[src/rtl/alu_arbiter.sv]
// Shared ALU parameters, plus a round-robin front end that lets two requesters
// take turns on one shared combinational ALU.
package alu_params_pkg;
  parameter int DATA_BUS_WIDTH  = 16;
  parameter int ALU_OP_NUM_BITS = 2;
  localparam logic [1:0] ALU_OP_ADD = 2'b00;
  localparam logic [1:0] ALU_OP_SUB = 2'b01;
endpackage

module alu_arbiter #(
  parameter int DATA_BUS_WIDTH  = alu_params_pkg::DATA_BUS_WIDTH,
  parameter int ALU_OP_NUM_BITS = alu_params_pkg::ALU_OP_NUM_BITS
) (
  input  logic                       clk,
  input  logic                       rst_n,
  input  logic                       req0,
  input  logic                       req1,
  input  logic [ALU_OP_NUM_BITS-1:0] op0,
  input  logic [ALU_OP_NUM_BITS-1:0] op1,
  input  logic [DATA_BUS_WIDTH-1:0]  a0,
  input  logic [DATA_BUS_WIDTH-1:0]  b0,
  input  logic [DATA_BUS_WIDTH-1:0]  a1,
  input  logic [DATA_BUS_WIDTH-1:0]  b1,
  output logic                       done0,
  output logic                       done1,
  output logic [DATA_BUS_WIDTH-1:0]  result,
  output logic                       z,
  output logic                       busy,
  output logic [DATA_BUS_WIDTH-1:0]  alu_a,
  output logic [DATA_BUS_WIDTH-1:0]  alu_b,
  output logic [ALU_OP_NUM_BITS-1:0] alu_op,
  input  logic [DATA_BUS_WIDTH-1:0]  alu_result,
  input  logic                       alu_z
);

  typedef enum logic [1:0] {
    ST_IDLE = 2'b00,
    ST_EXEC = 2'b01,
    ST_DONE = 2'b10
  } state_t;

  state_t                     state_r;
  state_t                     next_state_s;
  logic                       grant_valid_s;
  logic                       grant_idx_s;
  logic                       grant_idx_r;
  logic                       ptr_r;
  logic [ALU_OP_NUM_BITS-1:0] op_r;
  logic [DATA_BUS_WIDTH-1:0]  a_r;
  logic [DATA_BUS_WIDTH-1:0]  b_r;
  logic [DATA_BUS_WIDTH-1:0]  result_r;
  logic                       z_r;
  logic                       done0_r;
  logic                       done1_r;
  logic                       busy_r;

  // State register.
  always_ff @(posedge clk or negedge rst_n) begin
    if (!rst_n) begin
      state_r <= ST_IDLE;
    end else begin
      state_r <= next_state_s;
    end
  end

  // Next-state and grant selection; ptr_r only breaks ties when both ask.
  always_comb begin
    next_state_s  = state_r;
    grant_valid_s = 1'b0;
    grant_idx_s   = 1'b0;
    case (state_r)
      ST_IDLE: begin
        if (req0 && req1) begin
          grant_valid_s = 1'b1;
          grant_idx_s   = ptr_r;
        end else if (req0) begin
          grant_valid_s = 1'b1;
          grant_idx_s   = 1'b0;
        end else if (req1) begin
          grant_valid_s = 1'b1;
          grant_idx_s   = 1'b1;
        end else begin
          grant_valid_s = 1'b0;
          grant_idx_s   = 1'b0;
        end
        if (grant_valid_s) begin
          next_state_s = ST_EXEC;
        end else begin
          next_state_s = ST_IDLE;
        end
      end
      ST_EXEC: next_state_s = ST_DONE;
      ST_DONE: next_state_s = ST_IDLE;
      default: next_state_s = ST_IDLE;
    endcase
  end

  // Latch the winner's request at the grant edge so later input changes cannot disturb it.
  always_ff @(posedge clk or negedge rst_n) begin
    if (!rst_n) begin
      ptr_r       <= 1'b0;
      grant_idx_r <= 1'b0;
      op_r        <= {ALU_OP_NUM_BITS{1'b0}};
      a_r         <= {DATA_BUS_WIDTH{1'b0}};
      b_r         <= {DATA_BUS_WIDTH{1'b0}};
    end else if (grant_valid_s) begin
      ptr_r       <= ~grant_idx_s;
      grant_idx_r <= grant_idx_s;
      op_r        <= grant_idx_s ? op1 : op0;
      a_r         <= grant_idx_s ? a1 : a0;
      b_r         <= grant_idx_s ? b1 : b0;
    end
  end

  // Capture the ALU outcome leaving EXEC; done pulses cover exactly the DONE cycle.
  always_ff @(posedge clk or negedge rst_n) begin
    if (!rst_n) begin
      result_r <= {DATA_BUS_WIDTH{1'b0}};
      z_r      <= 1'b0;
      done0_r  <= 1'b0;
      done1_r  <= 1'b0;
      busy_r   <= 1'b0;
    end else begin
      if (state_r == ST_EXEC) begin
        result_r <= alu_result;
        z_r      <= alu_z;
      end
      done0_r <= (state_r == ST_EXEC) && !grant_idx_r;
      done1_r <= (state_r == ST_EXEC) && grant_idx_r;
      busy_r  <= (next_state_s != ST_IDLE);
    end
  end

  assign alu_a  = (state_r == ST_EXEC) ? a_r  : {DATA_BUS_WIDTH{1'b0}};
  assign alu_b  = (state_r == ST_EXEC) ? b_r  : {DATA_BUS_WIDTH{1'b0}};
  assign alu_op = (state_r == ST_EXEC) ? op_r : {ALU_OP_NUM_BITS{1'b0}};

  assign result = result_r;
  assign z      = z_r;
  assign done0  = done0_r;
  assign done1  = done1_r;
  assign busy   = busy_r;

endmodule

[config.mk]
export PLATFORM = ihp-sg13g2
export DESIGN_NAME = alu_arbiter
export DESIGN_NICKNAME = d
export VERILOG_FILES = /design/src/rtl/alu_arbiter.sv
export SDC_FILE = /design/constraint.sdc
export NUM_CORES = 1
export LEC_CHECK = 0
export BUFFER_PORTS_ARGS = -buffer_cell sg13g2_buf_2
export CORE_UTILIZATION = 45
export DETAILED_ROUTE_END_ITERATION = 8
export PLACE_DENSITY = 0.86
export SLEW_MARGIN = 20
export SYNTH_ARGS = -nofsm -noshare
export SYNTH_HDL_FRONTEND = slang
export SYNTH_SLANG_ARGS = --single-unit
export TNS_END_PERCENT = 5
[constraint.sdc]
create_clock -name clk -period 0.8 [get_ports clk]
set_input_delay 0.08 -clock clk [delete_from_list [all_inputs] [get_ports clk]]
set_output_delay 0.08 -clock clk [all_outputs]
set_load 0.005 [all_outputs]
=== Yosys cells after proc, flatten, opt, wreduce, memory -nomap -nowiden ===
Index checks and enable logic that the tools add are counted.

* Bits in registers: 58

* Equality and inequality tests: 1
* Muxes and demuxes: 16
* Bitwise gates (word level): 1
* Reduce and logical (&&, ||, !) cells: 6

{| class="wikitable"
|+ Operators by type and width
! operator !! count
|-
| $mux W16 || 4
|-
| $mux W1 || 9
|-
| $mux W2 || 2
|-
| $pmux W2 S2 || 1
|-
| $logic_and A1 B1 Y1 || 3
|-
| $eq A2 B1 Y1 const B || 1
|-
| $logic_not A2 Y1 || 1
|-
| $reduce_bool A2 Y1 || 1
|-
| $logic_not A1 Y1 || 1
|-
| $not A1 Y1 || 1
|}

=== Longest topological paths before layout ===
* Word-level depth: 7
* Depth in mapped cells: 6

=== Worst setup path after synthesis ===
OpenSTA, ideal clock, no wires.

* Path kind: reg-to-reg
* Start: register state_r[0]
* End: register result_r[10], in the netlist result[10]
* Arrival time: 660 ps
* Data required time: 678 ps
* Path slack: 18 ps
* Cell stages (with the launch flop): 5
* Clock period less this slack: 782 ps
* Cells stage by stage: dfrbpq_1 -> nor2b_1 -> buf_4 -> buf_8 -> mux2_1

* Cells in the longest elaborated chain, start to end: 1

{| class="wikitable"
|+ RTL lines
! what !! line !! source
|-
| start: declaration || 42 || <nowiki>state_t state_r;</nowiki>
|-
| start signal: assignment || 62 || <nowiki>state_r <= next_state_s;</nowiki>
|-
| $eq A2 B1 Y1 || 124 || <nowiki>if (state_r == ST_EXEC) begin</nowiki>
|-
| end signal: assignment || 118 || <nowiki>result_r <= {DATA_BUS_WIDTH{1'b0}};</nowiki>
|-
| end signal: assignment || 125 || <nowiki>result_r <= alu_result;</nowiki>
|-
| end: declaration || 51 || <nowiki>logic [DATA_BUS_WIDTH-1:0] result_r;</nowiki>
|}

Every way passes these cells.
A chain may end at the register's enable or synchronous reset.

=== Final worst setup path ===
* Start: register state_r[0]
* End: output port alu_a[0]

* Cells in the longest elaborated chain, start to end: 2

{| class="wikitable"
|+ RTL lines
! what !! line !! source
|-
| $eq A2 B1 Y1 || 134 || <nowiki>assign alu_a = (state_r == ST_EXEC) ? a_r : {DATA_BUS_WIDTH{1'b0}};</nowiki>
|-
| $mux W16 || 134 ||
|-
| end: declaration || 29 || <nowiki>output logic [DATA_BUS_WIDTH-1:0] alu_a,</nowiki>
|}

Every way passes these cells.

==> results.toml <==
[sta]
worstMarginPinSlew_ns = 0.229
fin_skew_ns = 0.00332
period_minus_slack_ns = 1.12
finalSetupViolations = 89
slew_headroom_pct = 90.9
slew_viol_final = 0
drv_fanout = 1
fin_ws_ns = -0.324
max_freq_mhz = 890
hold_ws_ns = 0.101
hold_viol = 0
rsz0062_at_grt = "yes"
min_period_over_period_pct = 140

[grt]
grt_pass1_vias = 3697
grt_pass1_wl_um = 28100
antenna_found_initial = 0
grt_start_max_net_pins = 17
overflow = 0
grt_use_total_pct = 11.7

[power_and_ir_drop]
cellLeakagePower_nw = 301
power_density_mw_per_mm2 = 1570
ir_drop_mv = 19.5
total_power_mw = 14.6

[floorplanning]
pin_count = 143
rows = 29
die_w_um = 148
nWellTaps = 0
die-area_mm2 = 0.0218
fp.dieH_um = 148
core-area_mm2 = 0.0123
initial_utilization_pct = 46.5

[detailed_routing]
drc = 0
ant_nets = 0
wl_um = 18800
num_vias = 3801
first_pass_iters = 5
vias_per_cell = 6.36
first_iter_violations = 402
routedWlPerCell_um = 31.4

[run]
maxCapViolations = 0

[cts]
clkSlewWorstSetupHoldPaths_ns = 0.03
cts_root_buf = "buf_4"
cts_buffer_depth = 2
cts_buffers = 17
cts_max_level = 4
cts_tree = "built"
clock_latency_ns = 0.33
cts.sinks = 58

[worst_setup_path]
crit_start = "state_r[0]"
crit_path_max_incr_delay_ns = 0.19
path_cells = "nor2b_2 -> buf_8 -> buf_8 -> and2_1 -> buf_2"
endpoint = "alu_a[0]"
path_max_fanout = 7
crit_type = "reg -> out"
cpMostUsedCell = "buf_8"
cp.arrival_ns = 1.04
end_kind = "primary output"
crit_family = "buffers and inverters"
slowest_stage = "dfrbpq_2"
cp_num_cells = 5
start_kind = "flop"
rr_endpoint = "a_r[6]"
path_buf_inv = 3
rr_startpoint = "state_r[0]"
rr_worst_depth = 6
r2r_setup_slack_ns = -0.19
crit_required_ns = 0.72

[finish]
diodes = 0
syn_to_final_growth_pct = 62.5
nets = 683
stdcell_count = 598
finalInstanceArea_mm2 = 0.00930
drive_above_1_share_pct = 36.6

[yosys]
syn_nets = 387
synth-seq-area-share_pct = 49.6
ys_ff_latch = 58
synthesis.area_mm2 = 0.00573
syn-mean-instance-area_um2 = 19.2
postSynthCellCount = 298
ys_warn_count = 1
synth_cell_type_count = 20

[run_status]
status = "finished, violations left"
failed_checks = "max-fanout violations, negative setup slack"

[placement]
dp_hpwl_um = 11900
gp_congestion = 0.551
place.port_buffers = 142
place_area_mm2 = 0.00727
preCtsSetupSlack_ns = -0.0984
dp.cells = 486

[hold_path]
worstHoldPathCells = 4
hp-class = "in -> reg"
-- through the flow --
stage	TNS, ns	utilization, %
finish	-16.19	75.6
detailed placement	-3.71	59.0
global route	-22.71	75.6
global placement	-0.729	59.0
floorplan	0	-
CTS	-14.38	75.2
-- cells in the mapped netlist --
library cell / number / share of area, %
and3_1: 1 / 0.22
nand4_1: 68 / 13
buf_1: 6 / 0.76
nand3_1: 35 / 5.5
buf_8: 14 / 5.8
or2_1: 2 / 0.32
o21ai_1: 35 / 5.5
nor2_2: 2 / 0.38
buf_16: 6 / 4.8
dfrbpq_1: 58 / 50
mux2_1: 17 / 5.4
nor2b_1: 1 / 0.16
nor2_1: 1 / 0.13
buf_4: 3 / 0.76
a21oi_1: 1 / 0.16
and2_1: 36 / 5.7
nand2_2: 1 / 0.19
inv_1: 1 / 0.095
buf_2: 8 / 1.3
nand2b_1: 2 / 0.32
-- worst min path at each step --
stage | startpoint | to | slack [ns]
6_report | req1 | b_r[1] | 0.10
2_1_floorplan | rst_n | a_r[0] | 0.18
3_3_place_gp | grant_idx_r | done1 | 0.26
4_1_cts | b1[10] | b_r[10] | 0.002
5_1_grt | req1 | b_r[2] | 0.11
3_5_place_dp | grant_idx_r | done1 | 0.26
-- flip-flops by register name, summed over array words and instances, names as in the netlist --
signal,flops
result,16
z,1
grant_idx_r,1
state_r,2
done1,1
ptr_r,1
op_r,2
done0,1
a_r,16
busy,1
b_r,16
-- metal layers --
metal | routed length, um | vias up | global-route usage, %
Metal1 | - | 1756 | -
Metal2 | 10000 | 1788 | 33.0
Metal5 | 3 | - | 0
Metal4 | 1780 | 2 | 1.12
Metal3 | 7010 | 255 | 15.1
-- cell usage in the layout (no fill, tap or decap), types with 14 or more instances in the layout --
cell type and count:
buf_1 32, dfrbpq_1 57, buf_8 40, and2_1 36, buf_4 14, nand3_1 35, mux2_1 17, nand4_1 68
buf_2 157, dlygate4sd3_1 86, o21ai_1 35
-- power breakdown --
part	switching, mW	total (mW)	internal (mW)
registers	0.492	6.38	5.89
clock network	0.844	2.37	1.52
logic	2.54	5.83	3.29
total	3.88	14.6	10.7
-- layout make-up --
type                       count  area [um^2]
clock buffer                  17          392
timing repair buffer         314         3910
fill                         459         3010
sequential                    58         2840
multi-input combinational    202         2120
clock inverter                 6         32.7
inverter                       1         5.44
-- cells by family after synthesis --
kind of cell / count (synthesis) / share of synthesized area, %
AO/OA/AOI/OAI: 36 / 5.70
buffers and inverters: 38 / 13.4
flip-flops: 58 / 49.6
multiplexers: 17 / 5.39
AND/OR/NAND/NOR: 149 / 25.9
-- tightest hold or removal path: cells and delay by family --
| family | cells | cell delay, ns |
|---|---|---|
| buffers and inverters | 2 | 0.20 |
| AND/OR/NAND/NOR | 2 | 0.12 |
-- repair_timing --
action                                 CTS  global route
hold buffers                            84             2
setup endpoints to repair               87            89
setup buffers                            2             1
endpoints found under the hold margin   53             2
resized for setup                       23             2
pin swaps                               10             9
Power figures use the tool's default switching activity.
